$ cat src/rtl/dep_rule_conf_shadow.sv
// Double-buffered deparser rule configuration: config-bus writes build a shadow
// rule set that is copied atomically to the active outputs once the pipeline idles.
module dep_rule_conf_shadow #(
  parameter int RULE_NUM          = 16,
  parameter int TYPE_NUM          = 4,
  parameter int TYPE_WIDTH        = 16,
  parameter int TYPE_OFFSET_WIDTH = 6,
  parameter int KEY_NUM           = 8,
  parameter int KEY_OFFSET_WIDTH  = 5,
  parameter int HEAD_SHIFT_WIDTH  = 6,
  parameter int META_SHIFT_WIDTH  = 6,
  parameter int TIMEOUT           = 1024
) (
  input  logic                                      i_clk,
  input  logic                                      i_rst_n,
  input  logic                                      i_rule_wren,
  input  logic                                      i_rule_rden,
  input  logic [31:0]                               i_rule_addr,
  input  logic [31:0]                               i_rule_wdata,
  output logic [31:0]                               o_rule_rdata,
  output logic                                      o_rule_rvalid,
  input  logic                                      i_pipe_idle,
  output logic                                      o_busy,
  output logic [RULE_NUM-1:0]                       o_rule_wren,
  output logic                                      o_rule_valid,
  output logic [TYPE_NUM*TYPE_WIDTH-1:0]            o_type_data,
  output logic [TYPE_NUM*TYPE_WIDTH-1:0]            o_type_mask,
  output logic [TYPE_NUM*TYPE_OFFSET_WIDTH-1:0]     o_type_offset,
  output logic [KEY_NUM*(KEY_OFFSET_WIDTH+1)-1:0]   o_key_offset,
  output logic [KEY_NUM*KEY_OFFSET_WIDTH-1:0]       o_key_merge,
  output logic [HEAD_SHIFT_WIDTH-1:0]               o_head_shift,
  output logic [META_SHIFT_WIDTH-1:0]               o_meta_shift
);

  localparam int TW    = TYPE_WIDTH;
  localparam int TOW   = TYPE_OFFSET_WIDTH;
  localparam int KOW   = KEY_OFFSET_WIDTH;
  localparam int KW    = KEY_OFFSET_WIDTH + 1;
  localparam int HSW   = HEAD_SHIFT_WIDTH;
  localparam int MSW   = META_SHIFT_WIDTH;
  localparam int TI_W  = (TYPE_NUM > 1) ? $clog2(TYPE_NUM) : 1;
  localparam int KI_W  = (KEY_NUM > 1) ? $clog2(KEY_NUM) : 1;
  localparam int CNT_W = $clog2(TIMEOUT + 1);

  typedef enum logic [1:0] {S_IDLE, S_WAIT, S_APPLY} state_t;

  state_t              state;
  logic [CNT_W-1:0]    wait_cnt;
  logic                rule_pend;
  logic                to_flag;
  logic                drop_flag;

  logic [5:0]          sh_rule_id;
  logic                sh_rule_vld;
  logic [TW-1:0]       sh_tdata [TYPE_NUM];
  logic [TW-1:0]       sh_tmask [TYPE_NUM];
  logic [TOW-1:0]      sh_toff  [TYPE_NUM];
  logic [KW-1:0]       sh_koff  [KEY_NUM];
  logic [KOW-1:0]      sh_kmrg  [KEY_NUM];
  logic [HSW-1:0]      sh_head;
  logic [MSW-1:0]      sh_meta;

  logic [TW-1:0]       act_tdata [TYPE_NUM];
  logic [TW-1:0]       act_tmask [TYPE_NUM];
  logic [TOW-1:0]      act_toff  [TYPE_NUM];
  logic [KW-1:0]       act_koff  [KEY_NUM];
  logic [KOW-1:0]      act_kmrg  [KEY_NUM];
  logic [HSW-1:0]      act_head;
  logic [MSW-1:0]      act_meta;

  logic [31:0]         rd_data_p1;
  logic                rd_vld_p1;
  logic [31:0]         rd_mux;

  logic [2:0]          region;
  logic [5:0]          idx;
  logic [TI_W-1:0]     t_sel;
  logic [KI_W-1:0]     k_sel;
  logic                t_idx_ok;
  logic                k_idx_ok;
  logic                r_idx_ok;
  logic                wr_ok;
  logic                drop_set;
  logic                unused_bits;

  assign region   = i_rule_addr[10:8];
  assign idx      = i_rule_addr[5:0];
  assign t_sel    = i_rule_addr[TI_W-1:0];
  assign k_sel    = idx[KI_W-1:0];
  assign t_idx_ok = int'(i_rule_addr[3:0]) < TYPE_NUM;
  assign k_idx_ok = int'(idx) < KEY_NUM;
  assign r_idx_ok = int'(idx) < RULE_NUM;
  assign o_busy   = (state != S_IDLE);
  // Writes are only accepted while idle so the shadow is frozen during a commit.
  assign wr_ok    = i_rule_wren && !o_busy;
  assign drop_set = i_rule_wren && o_busy && (region != 3'd7);
  assign unused_bits = ^{i_rule_addr[31:11], i_rule_addr[7:6], i_rule_wdata};

  // Shadow rule set: written by the config bus, restored from active on discard.
  always_ff @(posedge i_clk or negedge i_rst_n) begin
    if (!i_rst_n) begin
      sh_rule_id  <= '0;
      sh_rule_vld <= 1'b0;
      sh_head     <= '0;
      sh_meta     <= '0;
      for (int i = 0; i < TYPE_NUM; i++) begin
        sh_tdata[i] <= '0;
        sh_tmask[i] <= '0;
        sh_toff[i]  <= '0;
      end
      for (int i = 0; i < KEY_NUM; i++) begin
        sh_koff[i] <= '0;
        sh_kmrg[i] <= '0;
      end
    end else if (wr_ok) begin
      case (region)
        3'd0: if (r_idx_ok) begin
          sh_rule_id  <= idx;
          sh_rule_vld <= i_rule_wdata[0];
        end
        3'd1: if (t_idx_ok) begin
          sh_tdata[t_sel] <= i_rule_wdata[16 +: TW];
          sh_tmask[t_sel] <= i_rule_wdata[0 +: TW];
        end
        3'd2: if (t_idx_ok) sh_toff[t_sel] <= i_rule_wdata[0 +: TOW];
        3'd3: if (k_idx_ok) begin
          sh_koff[k_sel] <= {i_rule_wdata[16], i_rule_wdata[0 +: KOW]};
          sh_kmrg[k_sel] <= i_rule_wdata[8 +: KOW];
        end
        3'd4: sh_head <= i_rule_wdata[0 +: HSW];
        3'd5: sh_meta <= i_rule_wdata[0 +: MSW];
        3'd6: if (i_rule_wdata[1]) begin
          sh_head <= act_head;
          sh_meta <= act_meta;
          for (int i = 0; i < TYPE_NUM; i++) begin
            sh_tdata[i] <= act_tdata[i];
            sh_tmask[i] <= act_tmask[i];
            sh_toff[i]  <= act_toff[i];
          end
          for (int i = 0; i < KEY_NUM; i++) begin
            sh_koff[i] <= act_koff[i];
            sh_kmrg[i] <= act_kmrg[i];
          end
        end
        default: ;
      endcase
    end
  end

  // Active rule set: loaded from shadow in the single APPLY cycle.
  always_ff @(posedge i_clk or negedge i_rst_n) begin
    if (!i_rst_n) begin
      act_head <= '0;
      act_meta <= '0;
      for (int i = 0; i < TYPE_NUM; i++) begin
        act_tdata[i] <= '0;
        act_tmask[i] <= '0;
        act_toff[i]  <= '0;
      end
      for (int i = 0; i < KEY_NUM; i++) begin
        act_koff[i] <= '0;
        act_kmrg[i] <= '0;
      end
    end else if (state == S_APPLY) begin
      act_head <= sh_head;
      act_meta <= sh_meta;
      for (int i = 0; i < TYPE_NUM; i++) begin
        act_tdata[i] <= sh_tdata[i];
        act_tmask[i] <= sh_tmask[i];
        act_toff[i]  <= sh_toff[i];
      end
      for (int i = 0; i < KEY_NUM; i++) begin
        act_koff[i] <= sh_koff[i];
        act_kmrg[i] <= sh_kmrg[i];
      end
    end
  end

  // Commit FSM, staging flag, sticky flags and the rule write pulse.
  always_ff @(posedge i_clk or negedge i_rst_n) begin
    if (!i_rst_n) begin
      state        <= S_IDLE;
      wait_cnt     <= '0;
      rule_pend    <= 1'b0;
      to_flag      <= 1'b0;
      drop_flag    <= 1'b0;
      o_rule_wren  <= '0;
      o_rule_valid <= 1'b0;
    end else begin
      o_rule_wren  <= '0;
      o_rule_valid <= 1'b0;
      if (drop_set) drop_flag <= 1'b1;
      if (wr_ok && region == 3'd0 && r_idx_ok) rule_pend <= 1'b1;
      case (state)
        S_IDLE: begin
          if (wr_ok && region == 3'd6) begin
            if (i_rule_wdata[2]) begin
              to_flag   <= 1'b0;
              drop_flag <= 1'b0;
            end
            if (i_rule_wdata[1]) begin
              rule_pend <= 1'b0;
            end else if (i_rule_wdata[0]) begin
              state    <= S_WAIT;
              wait_cnt <= '0;
            end
          end
        end
        S_WAIT: begin
          if (i_pipe_idle) begin
            state <= S_APPLY;
          end else if (wait_cnt == CNT_W'(TIMEOUT - 1)) begin
            state   <= S_IDLE;
            to_flag <= 1'b1;
          end else begin
            wait_cnt <= wait_cnt + 1'b1;
          end
        end
        S_APPLY: begin
          state <= S_IDLE;
          if (rule_pend) begin
            o_rule_wren  <= RULE_NUM'(1) << sh_rule_id;
            o_rule_valid <= sh_rule_vld;
            rule_pend    <= 1'b0;
          end
        end
        default: state <= S_IDLE;
      endcase
    end
  end

  always_comb begin
    rd_mux = '0;
    case (region)
      3'd1: if (t_idx_ok) begin
        rd_mux[16 +: TW] = sh_tdata[t_sel];
        rd_mux[0 +: TW]  = sh_tmask[t_sel];
      end
      3'd2: if (t_idx_ok) rd_mux[0 +: TOW] = sh_toff[t_sel];
      3'd3: if (k_idx_ok) begin
        rd_mux[16]        = sh_koff[k_sel][KOW];
        rd_mux[8 +: KOW]  = sh_kmrg[k_sel];
        rd_mux[0 +: KOW]  = sh_koff[k_sel][KOW-1:0];
      end
      3'd4: rd_mux[0 +: HSW] = sh_head;
      3'd5: rd_mux[0 +: MSW] = sh_meta;
      3'd7: rd_mux[3:0] = {drop_flag, to_flag, o_busy, rule_pend};
      default: ;
    endcase
  end

  // Read stage p1: one-cycle registered readback of pre-write state.
  always_ff @(posedge i_clk or negedge i_rst_n) begin
    if (!i_rst_n) begin
      rd_data_p1 <= '0;
      rd_vld_p1  <= 1'b0;
    end else begin
      rd_vld_p1 <= i_rule_rden;
      if (i_rule_rden) rd_data_p1 <= rd_mux;
    end
  end

  assign o_rule_rdata  = rd_data_p1;
  assign o_rule_rvalid = rd_vld_p1;
  assign o_head_shift  = act_head;
  assign o_meta_shift  = act_meta;

  for (genvar g = 0; g < TYPE_NUM; g++) begin : g_type
    assign o_type_data[g*TW +: TW]     = act_tdata[g];
    assign o_type_mask[g*TW +: TW]     = act_tmask[g];
    assign o_type_offset[g*TOW +: TOW] = act_toff[g];
  end

  for (genvar g = 0; g < KEY_NUM; g++) begin : g_key
    assign o_key_offset[g*KW +: KW]   = act_koff[g];
    assign o_key_merge[g*KOW +: KOW]  = act_kmrg[g];
  end

endmodule
$ cat config.mk
export PLATFORM = asap7
export DESIGN_NAME = dep_rule_conf_shadow
export DESIGN_NICKNAME = d
export VERILOG_FILES = /design/src/rtl/dep_rule_conf_shadow.sv
export SDC_FILE = /design/constraint.sdc
export NUM_CORES = 1
export LEC_CHECK = 0
export BUFFER_PORTS_ARGS = -buffer_cell BUFx2_ASAP7_75t_R
export CELL_PAD_IN_SITES_DETAIL_PLACEMENT = 1
export CELL_PAD_IN_SITES_GLOBAL_PLACEMENT = 2
export CORE_ASPECT_RATIO = 0.6
export CORE_MARGIN = 1
export CORE_UTILIZATION = 35
export CORNER = BC
export CTS_CLUSTER_SIZE = 40
export DETAILED_ROUTE_END_ITERATION = 12
export PLACE_DENSITY_LB_ADDON = 0.1
export SKIP_LAST_GASP = 1
export SLEW_MARGIN = 0
export SYNTH_ARGS = -nofsm -noshare
export SYNTH_HDL_FRONTEND = slang
export SYNTH_SLANG_ARGS = --single-unit
$ cat constraint.sdc
# times in ps, capacitances in fF
create_clock -name i_clk -period 220 [get_ports i_clk]
set_input_delay 11 -clock i_clk [delete_from_list [all_inputs] [get_ports i_clk]]
set_output_delay 11 -clock i_clk [all_outputs]
set_load 0.5 [all_outputs]
* After elaboration in Yosys (flattened, before gate mapping)
Index checks and enable logic that the tools add are counted.
** Storage, ports and cells
- Bits in registers :: 577
- Output and inout port bits :: 303
- Logic and storage cells :: 222
** Cells by class
- Add/sub/neg operators :: 1
- $lt $le $gt $ge :: 7
- Equal/unequal tests :: 23
- Shift-type cells :: 1
- Multiplexer cells :: 90
- Bitwise gates (word level) :: 2
- Reductions and logical operators :: 27
** Operators with widths (count)
- 2-to-1 mux 64 bit :: 4
- case mux 64 bit (2 select lines) :: 2
- bitwise mux 64 bit :: 2
- 2-to-1 mux 16 bit :: 7
- 2-to-1 mux 48 bit :: 2
- case mux 48 bit (2 select lines) :: 1
- 2-to-1 mux 40 bit :: 2
- case mux 40 bit (2 select lines) :: 1
- binary-select mux 16 bit (select 2 bit) :: 2
- 2-to-1 mux 11 bit :: 5
- 2-to-1 mux 6 bit :: 9
- bitwise mux 48 bit :: 1
- 2-to-1 mux 24 bit :: 2
- case mux 24 bit (2 select lines) :: 1
- bitwise mux 40 bit :: 1
- demux 16 bit (select 2 bit) :: 1
- 2-to-1 mux 32 bit :: 1
- 2-to-1 mux 5 bit :: 5
- bitwise mux 24 bit :: 1
- case mux 4 bit (6 select lines) :: 1
- case mux 6 bit (2 select lines) :: 2
- inequality test 2 bit (second input constant) :: 11
- case mux 11 bit (2 select lines) :: 1
- binary-select mux 6 bit (select 3 bit) :: 1
- other kinds (41) :: 85

* Logic depth before layout (Yosys ltp)
Gate-level depths: netlist (run 1).
- Depth after elaboration :: 9
- Gate-level depth with buffers :: 9
- Mapped depth without buffers :: 5

* Worst setup path after synthesis (run 1)
Ideal clock, no wire load.
- Path kind :: register to register
- Start :: register state[0]
- End :: register sh_rule_id[3]
- Library setup time :: 14.7 ps
- Data arrival time :: 197.8 ps
- Data required time :: 205.3 ps
- Path slack :: 7.5 ps
- Stages on the path, launching flop included :: 8
- Clock period less this slack :: 212.5 ps
- Path through :: DFFASRHQNx1 > AND2x2 > NAND2x1 > BUFx2 > OR4x1 > BUFx2 > NAND2x1 > OA21x2
** On the way
- Cells in the longest elaborated chain, start to end :: 4
** Ends and longest elaborated chain
- start: declaration :: line 47 : state_t state;
- start signal: assignment :: line 182 : state <= S_IDLE;
- start signal: assignment :: line 204 : state <= S_WAIT;
- start signal: assignment :: line 211 : state <= S_APPLY;
- nonzero test 2 bit :: line 93 : assign o_busy = (state != S_IDLE);
- zero test 1 bit :: line 95 : assign wr_ok = i_rule_wren && !o_busy;
- logical AND 1 bit :: line 95
- AND reduction 3 bit (no source line)
- end signal: assignment :: line 118 : sh_rule_id <= idx;
- end: declaration :: line 53 : logic [5:0] sh_rule_id;
Every way passes these cells.
A chain may end at the register's enable or synchronous reset.

* Worst setup path in the final report (run 1)
- Start :: register state[0]
- End :: register sh_tmask[11] (netlist name)
** On the way
- Cells in the longest elaborated chain, start to end :: 4
** Ends and longest elaborated chain
- nonzero test 2 bit :: line 93
- zero test 1 bit :: line 95
- logical AND 1 bit :: line 95
- AND reduction 4 bit (no source line)
- end signal: indexed assignment :: line 123 : sh_tmask[t_sel] <= i_rule_wdata[0 +: TW];
- end signal: indexed assignment :: line 137 : sh_tmask[i] <= act_tmask[i];
- end: declaration :: line 56 : logic [TW-1:0] sh_tmask [TYPE_NUM];
Every way passes these cells.

==> results.yml, run 1 <==
yosys:
  synth_fa_ha_area_share_pct: 0
  ys_ff_latch: 577
  synth_cells: 3034
  ys_warn_count: 1
  seq_area_frac_synth_pct: 50.10
  netlist_area_um2: 436.6
  synth_comb_area_leader: "compound AO/OA/AOI/OAI gates"
  synth.distinct_cells: 40
  xor_xnor_share_of_the_synthesized_area_pct: 0
  post_synthesis_compound_gate_area_fraction_pct: 26.15
  synthesis.area_per_instance_um2: 0.1439
  synth.top_cell.area_share_pct: 50.10
  synth_area_leaders: "DFFASRHQNx1 (50%), OA21x2 (8.1%), OA211x2 (7.6%), NAND2x1 (5.6%), AOI21x1 (5.3%)"
  synth_area_leader_cell: "DFFASRHQNx1"
  post_synth_and_or_nand_nor_area_fraction_pct: 14.02
clock_network:
  cts.htree.levels: 1
  tritoncts: "done"
  clk_pin_slew_ps: 17
  clk_root_buf: "BUFx16f"
  insertion_delay_ps: 79
  cts_max_path_buffers: 3
  clock_sink_count: 577
  tritoncts.num_buffers: 30
power:
  power.density_nw_per_um2: 25080
  p_int_mw: 9.019
  p_sw_share_pct: 31.64
  worst_ir_drop_vdd_uv: 9796
  combinationalPowerShare_pct: 28.9
  power_consumption_mw: 13.19
  share_clk_of_total_power_pct: 27.4
  reg_power_share_pct: 43.7
  total_leakage_power_nw: 270.2
  p_sw_mw: 4.174
worst_setup_path:
  rr_worst_depth: 8
  worst_setup_path_start_kind: "register"
  crit_path_max_fanout: 15
  crit_end: "sh_tmask[11]"
  worst-endpoint-arrival_ps: 277
  worst-endpoint-required_ps: 275
  critPathKind: "reg2reg"
  regToRegSetupSlack_ps: -2
  reg2reg_to: "sh_tmask[11]"
  crit-reg2reg-launch: "state[0]"
  setup.worst_path.end_class: "register"
  crit_path_start: "state[0]"
final_layout:
  finalNonFillerCells: 4354
  fin_area_um2: 526.0
  layout.cells.most_common_list: "DFFASRHQNx1 (577), TIEHIx1 (577), INVx1 (499), BUFx2 (484), OA21x2 (345)"
  flow.area_growth_from_synthesis_pct: 20.48
  final_layout_size_suffix_gt1_share_pct: 35.45
  filler_cell_count: 7586
  fin_nets: 4147
  antenna-diode-count: 0
  finish.utilization_pct: 42.37
floorplanning:
  top_level_ports: 372
  rows: 101
  die_area_um2: 1397
  placeable_core_region_um2: 1241
  die_w_um: 47.59
  die_y_um: 29.36
  start_util_pct: 35.17
global_routing:
  gr-total-overflow: 0
  first_pass_grt_wire_length_mm: 21.46
  maximum_number_of_pins_on_one_net_before_global_route_repair: 99
  via_count_of_the_first_global_routing_pass: 31560
  grt_util_all_layers_pct: 12.69
sta:
  worst_clock_skew_ps: 9.399
  timing.final.crit_share_pct: 100.7
  min_period_ps: 221.6
  final_max_slew_viol_count: 0
  rsz0062_at_grt: "true"
  setup_viol: 9
  finalWorstSetupSlack_ps: -1.575
  maxSlewHeadroom_pct: 26.35
  report.final.hold_viol_count: 0
  totalNegativeSetupSlack_ps: -6.414
  worst_slew_pin_slew_ps: 235.7
  achievable_freq_mhz: 4513
place:
  placedInstanceArea_um2: 495.3
  globalplace.congestion: 0.5817
  io_buffer_count: 348
  dp_hpwl_mm: 10.70
  numPlacedInstances: 4135
run_status:
  violated_checks: "setup timing"
  outcome: "finished with violations"
detailed_routing:
  via_per_inst: 8.396
  totalWireLength_mm: 15.51
  drtPass1Iterations: 4
  detailedRoute.firstIterationViolations: 1101
  post_drt_wl_per_cell_um: 3.562
  post-route-drc-count: 0
  vias: 36560
  postRouteAntennaNets: 0
run:
  max_cap_viol_count: 0
worst_hold_path:
  min-delay-path-class: "in2reg"
power groups by stage:
stage	registers [mW]	clock network [mW]	logic, mW
6_report	5.77	3.61	3.81
5_1_grt	5.82	3.76	4.02
4_1_cts	5.77	3.64	3.83
3_5_place_dp	5.85	0	3.74
3_3_place_gp	5.83	0	3.71
2_1_floorplan	5.73	0	2.41
metal layers:
layer  track usage (%)  wire length, um
M2               32.59             6346
M4               3.790             1708
M7                   0                0
M5               1.886              416
M3               24.22             7037
M6                   0                0
area by class of cell:
class | instances | area [um2] | share of cell area (%)
clock buffer | 41 | 15.00 | 2.852
clock inverter | 14 | 1.648 | 0.3132
timing repair buffer | 688 | 59.68 | 11.35
tie | 577 | 25.24 | 4.798
multi-input combinational | 1702 | 176.3 | 33.51
inverter | 502 | 22.05 | 4.191
tap | 253 | 7.377 | 1.403
sequential | 577 | 218.7 | 41.59
synthesized netlist by cell type (all sizes together):
| library cell | n |
|---|---|
| OA21 | 345 |
| AOI22 | 1 |
| AND5 | 4 |
| INV | 502 |
| AO21 | 71 |
| OAI22 | 3 |
| NOR3 | 3 |
| OR4 | 14 |
| TIEHI | 1 |
| AND2 | 36 |
| AOI211 | 1 |
| OA31 | 1 |
| AO32 | 39 |
| OA211 | 285 |
| AOI21 | 199 |
| NAND2 | 281 |
| AO221 | 39 |
| OR5 | 8 |
| AO222 | 2 |
| AO31 | 2 |
| OR3 | 257 |
| AO33 | 1 |
| OA22 | 8 |
| AO211 | 3 |
| OR2 | 10 |
| AND3 | 19 |
| DFFASRHQN | 577 |
| OA221 | 1 |
| NOR2 | 11 |
| AND4 | 40 |
| BUF | 253 |
| OAI21 | 17 |
what timing repair did:
action	in CTS	in global routing
gates resized for setup	0	14
gates cloned	0	7
hold buffers	134	0
setup buffers	2	22
pin swaps	1	7
hold endpoints to repair	617	0
setup endpoints to repair	4	78
how the worst min path moves through the flow:
stage / cells past startpoint / end / startpoint / slack [ps]
after floorplan: 0 / drop_flag / i_rst_n / -6
after global placement: 1 / o_rule_rdata[25] / i_rst_n / 20
after detailed placement: 1 / o_rule_rdata[24] / i_rst_n / 18
after CTS: 5 / rule_pend / i_rule_addr[5] / 0.07
after global routing: 7 / sh_tmask[44] / i_rule_wdata[12] / 3
final: 7 / sh_tmask[12] / i_rule_wdata[12] / 7
kinds of logic after synthesis:
group                  count (synthesis)
DFF                                  577
AOI/OAI and AO/OA                   1018
other                                  1
and+or+nand+nor                      683
buffers and inverters                755
worst max-delay path: stages (launching register included):
cell	delay (ps)
DFFASRHQNx1	50
AND2x4	22
NAND2x2	9
BUFx6f	16
BUFx3	14
AOI21x1	13
BUFx6f	21
OA211x2	36
AOI21x1	10
metrics by stage:
stage	setup WS (ps)	hold slack (ps)
after floorplan	7.548	-5.904
after global placement	7.531	19.84
after detailed placement	2.263	17.92
after CTS	2.733	0.06712
after global routing	-7.297	3.148
final	-1.575	7.453
sequential cells by signal, summed over array words and instances, names as in the netlist, 2 cells and up:
signal         count
state              2
o_type_data       64
o_type_offset     24
sh_head            6
wait_cnt          11
sh_koff           48
sh_tdata          64
sh_tmask          64
o_head_shift       6
sh_rule_id         6
o_type_mask       64
o_rule_wren       16
o_rule_rdata      32
o_key_offset      48
sh_toff           24
sh_kmrg           40
o_meta_shift       6
o_key_merge       40
sh_meta            6
No activity file was read; power rests on OpenSTA's default activity.
==> inputs of run 2 (changes only) <==
--- a/config.mk
+++ b/config.mk
@@ -12,6 +12,7 @@
 export CORE_MARGIN = 1
 export CORE_UTILIZATION = 35
 export CORNER = BC
+export CTS_BUF_LIST = BUFx8_ASAP7_75t_R BUFx16f_ASAP7_75t_R
 export CTS_CLUSTER_SIZE = 40
 export DETAILED_ROUTE_END_ITERATION = 12
 export PLACE_DENSITY_LB_ADDON = 0.1
@@ -20,3 +21,4 @@
 export SYNTH_ARGS = -nofsm -noshare
 export SYNTH_HDL_FRONTEND = slang
 export SYNTH_SLANG_ARGS = --single-unit
+export TNS_END_PERCENT = 1
==> run 2 against run 1 <==
  * The flow still finishes with violations (setup timing)
  * Via count fell by 1.2%
  * Sequential share of layout area increased by 0.60 points
  * Sequential power hardly changed
  * Power fell by 5.7%
==> results.yml, run 2 (synthesis results as in run 1) <==
floorplanning:
  placeable_core_region_um2: 1241
  die_area_um2: 1397
  top_level_ports: 372
  start_util_pct: 35.17
  die_y_um: 29.36
  rows: 101
  die_w_um: 47.59
detailed_routing:
  drtPass1Iterations: 4
  routed-wl-m3_mm: 6.987
  postRouteAntennaNets: 0
  route.layer.m2.wl_mm: 6.363
  post_drt_wl_per_cell_um: 3.554
  post-route-drc-count: 0
  vias: 36120
  wl_m4_mm: 1.602
  via_per_inst: 8.350
  detailedRoute.firstIterationViolations: 1064
  totalWireLength_mm: 15.37
global_routing:
  via_count_of_the_first_global_routing_pass: 31470
  grt_util_all_layers_pct: 12.68
  first_pass_grt_wire_length_mm: 21.44
  gr-total-overflow: 0
  maximum_number_of_pins_on_one_net_before_global_route_repair: 99
clock_network:
  clk_root_buf: "BUFx16f"
  clk_pin_slew_ps: 19
  tritoncts: "done"
  cts_max_path_buffers: 3
  tritoncts.num_buffers: 30
  insertion_delay_ps: 73
  cts.htree.levels: 1
  clock_sink_count: 577
sta:
  maxSlewHeadroom_pct: 16.93
  finalWorstSetupSlack_ps: -4.172
  worst_clock_skew_ps: 8.021
  timing.final.crit_share_pct: 101.9
  totalNegativeSetupSlack_ps: -41.16
  final_max_slew_viol_count: 0
  report.final.hold_viol_count: 0
  achievable_freq_mhz: 4461
  min_period_ps: 224.2
  worst_slew_pin_slew_ps: 265.8
  setup_viol: 23
  rsz0062_at_grt: "true"
worst_setup_path:
  rr_worst_depth: 7
  worst-endpoint-arrival_ps: 280
  crit-reg2reg-launch: "state[1]"
  reg2reg_to: "o_type_mask[59]"
  critPathKind: "reg2reg"
  crit_path_max_fanout: 24
  worst-endpoint-required_ps: 275
  regToRegSetupSlack_ps: -4
  setup.worst_path.end_class: "register"
  worst_setup_path_start_kind: "register"
power:
  combinationalPowerShare_pct: 30.4
  p_sw_share_pct: 33.44
  p_int_mw: 8.280
  reg_power_share_pct: 46.4
  share_clk_of_total_power_pct: 23.2
  p_sw_mw: 4.160
  power_consumption_mw: 12.44
  power.density_nw_per_um2: 24000
  worst_ir_drop_vdd_uv: 8779
  total_leakage_power_nw: 261.8
run:
  max_cap_viol_count: 0
place:
  dp_hpwl_mm: 10.70
  place_ws_ps: 2.263
  globalplace.congestion: 0.5817
  io_buffer_count: 348
  placedInstanceArea_um2: 495.3
worst_hold_path:
  min-delay-path-class: "in2reg"
  whs_path_cells: 5
  worstHoldStart: "i_rule_addr[8]"
  worstHoldEndpoint: "o_rule_rdata[0]"
final_layout:
  flow.area_growth_from_synthesis_pct: 18.76
  fin_area_um2: 518.5
  final_layout_size_suffix_gt1_share_pct: 34.86
  layout.cells.most_common_list: "DFFASRHQNx1 (577), TIEHIx1 (577), INVx1 (502), BUFx2 (472), OA21x2 (345)"
  antenna-diode-count: 0
  seqCellArea_um2: 218.7
  fin_nets: 4119
  filler_cell_count: 7593
  area_taken_by_multi_input_logic_gates_um2: 175.9
run_status:
  violated_checks: "setup timing"
  outcome: "finished with violations"
-- run 2: repair_timing --
item	4_1_cts	5_1_grt
gates cloned	0	3
gates resized for setup	0	6
setup buffers	2	5
hold buffers	126	0
hold endpoints to repair	524	0
endpoints found under the setup margin	4	74
pin swaps	1	4
-- run 2: how the worst max path moves through the flow --
| stage | cells after the start | to | from |
|---|---|---|---|
| after floorplan | 7 | sh_rule_id[3] | state[0] |
| after global placement | 7 | sh_tdata[45] | i_rule_addr[9] |
| after detailed placement | 5 | wait_cnt[6] | wait_cnt[3] |
| after CTS | 7 | wait_cnt[5] | state[0] |
| after global routing | 7 | o_type_mask[24] | state[1] |
| final | 7 | o_type_mask[59] | state[1] |
-- run 2: final cells by class --
type	count	area share (%)
Sequential cell	577	42.19
Multi-Input combinational cell	1701	33.93
Timing Repair Buffer	661	10.97
Tie cell	577	4.868
Inverter	502	4.252
Clock buffer	32	1.952
Tap cell	253	1.423
Clock inverter	23	0.4106
-- run 2: worst max-delay path, stage by stage (launching register included) --
cell and delay, ps:
DFFASRHQNx1 47, BUFx3 21, INVx1 13, AND2x6 27, BUFx6f 25, BUFx6f 25
NAND2x1 13, OA21x2 17
-- run 2: stage by stage --
step | hold slack [ps] | utilization [%] | cells
2_1_floorplan | -5.904 | - | 3610
3_3_place_gp | 19.84 | 39.90 | 4135
3_5_place_dp | 17.92 | 39.90 | 4135
4_1_cts | 0.4707 | 41.64 | 4318
5_1_grt | 6.285 | 41.76 | 4326
6_report | 7.205 | 41.76 | 4326
-- run 2: layer usage --
layer / up-vias / global-route usage [%] / part of all wire, %
M7: - / 0 / 0
M6: 0 / 0 / 0
M5: 0 / 1.951 / 2.7
M4: 367 / 3.503 / 10
M3: 2687 / 24.16 / 45
M2: 21340 / 32.84 / 41
M1: 11730 / - / -
-- run 2: power groups by stage --
stage	clock network (mW)	registers, mW	logic (mW)
floorplan	0	5.73	2.41
global placement	0	5.83	3.71
detailed placement	0	5.85	3.74
CTS	2.91	5.77	3.82
global route	3.02	5.82	4.00
finish	2.88	5.77	3.79
==> inputs of run 3 (changes only) <==
--- a/config.mk
+++ b/config.mk
@@ -8,7 +8,7 @@
 export BUFFER_PORTS_ARGS = -buffer_cell BUFx2_ASAP7_75t_R
 export CELL_PAD_IN_SITES_DETAIL_PLACEMENT = 1
 export CELL_PAD_IN_SITES_GLOBAL_PLACEMENT = 2
-export CORE_ASPECT_RATIO = 0.6
+export CORE_ASPECT_RATIO = 0.8
 export CORE_MARGIN = 1
 export CORE_UTILIZATION = 35
 export CORNER = BC
==> run 3 against run 2 <==
  * The flow still finishes with violations (setup timing)
  * Register-to-register slack got worse by 6 ps
  * Maximum frequency is 2.8% lower
  * First-iteration DRC count down 11%
  * Routed wire length shrank 2.5%
  * Via count down 1.3%
  * Global-route usage shrank 0.24 points
  * Flip-flop and latch count unchanged
  * Non-clock buffer count decreased by 1
  * Clock skew increased by 2.1 ps
  * Largest cell class unchanged
  * Cell count rose by 1.0%
==> results.yml, run 3 (synthesis results as in run 1) <==
detailed_routing:
  vias: 35660
  via_per_inst: 8.159
  wl_m4_mm: 1.388
  detailedRoute.firstIterationViolations: 950
  totalWireLength_mm: 14.98
  post-route-drc-count: 0
  post_drt_wl_per_cell_um: 3.429
  routed-wl-m3_mm: 7.217
  drtPass1Iterations: 6
  route.layer.m2.wl_mm: 5.886
  postRouteAntennaNets: 0
place:
  dp_hpwl_mm: 10.38
  placedInstanceArea_um2: 496.0
  globalplace.congestion: 0.5855
  io_buffer_count: 348
  numPlacedInstances: 4182
global_routing:
  via_count_of_the_first_global_routing_pass: 31450
  maximum_number_of_pins_on_one_net_before_global_route_repair: 77
  first_pass_grt_wire_length_mm: 20.95
  grt_util_all_layers_pct: 12.44
  gr-total-overflow: 0
final_layout:
  fin_nets: 4124
  layout.cells.most_common_list: "DFFASRHQNx1 (577), TIEHIx1 (577), INVx1 (507), BUFx2 (465), OA21x2 (345)"
  fin_area_um2: 519.4
  finish.utilization_pct: 42.07
  antenna-diode-count: 0
  flow.area_growth_from_synthesis_pct: 18.99
  final_layout_size_suffix_gt1_share_pct: 34.79
  finalNonFillerCells: 4370
  filler_cell_count: 7693
sta:
  report.final.hold_viol_count: 0
  worst_slew_pin_slew_ps: 253.5
  worst_clock_skew_ps: 10.14
  achievable_freq_mhz: 4336
  timing.final.crit_share_pct: 104.8
  setup_viol: 29
  final_max_slew_viol_count: 0
  min_period_ps: 230.6
  finalWorstSetupSlack_ps: -10.64
  maxSlewHeadroom_pct: 20.78
  rsz0062_at_grt: "true"
  finalHoldWorstSlack_ps: 3.299
run_status:
  outcome: "finished with violations"
  violated_checks: "setup timing"
run:
  max_cap_viol_count: 0
power:
  worst_ir_drop_vdd_uv: 7283
  total_leakage_power_nw: 259.7
  p_sw_share_pct: 32.97
  power_consumption_mw: 12.60
  reg_power_share_pct: 46.0
  combinationalPowerShare_pct: 30.0
  share_clk_of_total_power_pct: 24.1
  p_int_mw: 8.442
  p_sw_mw: 4.153
  power.density_nw_per_um2: 24250
floorplanning:
  rows: 116
  die_y_um: 33.59
  die_area_um2: 1393
  start_util_pct: 35.36
  placeable_core_region_um2: 1235
  die_w_um: 41.49
  top_level_ports: 372
worst_setup_path:
  worst-endpoint-required_ps: 288
  worst_setup_path_start_kind: "register"
  setup.worst_path.end_class: "register"
  worst-endpoint-arrival_ps: 299
  critPathKind: "reg2reg"
  crit_path_max_fanout: 76
clock_network:
  tritoncts: "done"
  tritoncts.num_buffers: 34
  cts_max_path_buffers: 3
  clk_pin_slew_ps: 15
  cts.htree.levels: 2
  clock_sink_count: 577
  insertion_delay_ps: 78
  clk_root_buf: "BUFx8"
worst_hold_path:
  min-delay-path-class: "in2async"
[run 3: cell types whose count changed in the layout (fill, tap and decap cells not counted), moves of 4 or more]
cell and delta:
BUFx2 -7, BUFx24 -5, INVx3 -4, INVx1 +5, BUFx6f +7, BUFx8 +7
[run 3: area by class of cell]
class	count	area (um2)	share of cell area, %
clock inverter	20	1.720	0.3312
tap	291	8.486	1.634
timing repair buffer	660	55.51	10.69
inverter	502	22.06	4.247
sequential	577	218.7	42.11
tie	577	25.24	4.859
clock buffer	40	11.66	2.245
multi-input combinational	1703	176.0	33.89
[run 3: power groups by stage]
stage	clock network, mW	logic [mW]	registers, mW
floorplan	0	2.41	5.73
global placement	0	3.71	5.84
detailed placement	0	3.74	5.86
CTS	3.06	3.81	5.79
global route	3.17	3.98	5.85
finish	3.03	3.77	5.79
[run 3: per-stage QoR]
stage,setup WS (ps),setup TNS [ps]
3_5_place_dp,-4.444,-47.50
2_1_floorplan,7.548,0
6_report,-10.64,-179.4
5_1_grt,-5.436,-74.08
3_3_place_gp,-1.913,-20.95
4_1_cts,2.331,0
[run 3: timing repair]
action                                 in CTS  in global routing
hold buffers                              119                  0
resized for setup                           0                  8
setup endpoints to repair                   0                176
setup buffers                               0                  5
endpoints found under the hold margin     638                  0
[run 3: path summary, 6_finish.rpt]
path,startpoint,end,slack (ps),depth (start not counted)
setup / recovery,state[1],o_type_data[15],-11,4
hold / removal,i_rst_n,sh_tmask[56],3,5
setup reg to reg,state[1],o_type_data[15],-11,4
hold reg to reg,sh_tdata[30],sh_tdata[30],39,1
max in group asynchronous,i_rst_n,o_rule_wren[8],84,7
min in group i_clk,i_rule_wdata[13],sh_tmask[45],8,8
[run 3: routing by layer]
metal	global-route usage [%]	share of wire, %	vias to the layer above
M2	30.49	39	21160
M7	0	0	-
M4	2.727	9.3	357
M5	2.435	3.2	2
M1	-	-	11750
M3	25.25	48	2393
M6	0	0.047	0
[run 3: worst max-delay path: stages, from the launching register on]
cell and delay (ps):
DFFASRHQNx1 47, BUFx3 18, BUFx6f 15, OR3x1 52
OA21x2 14
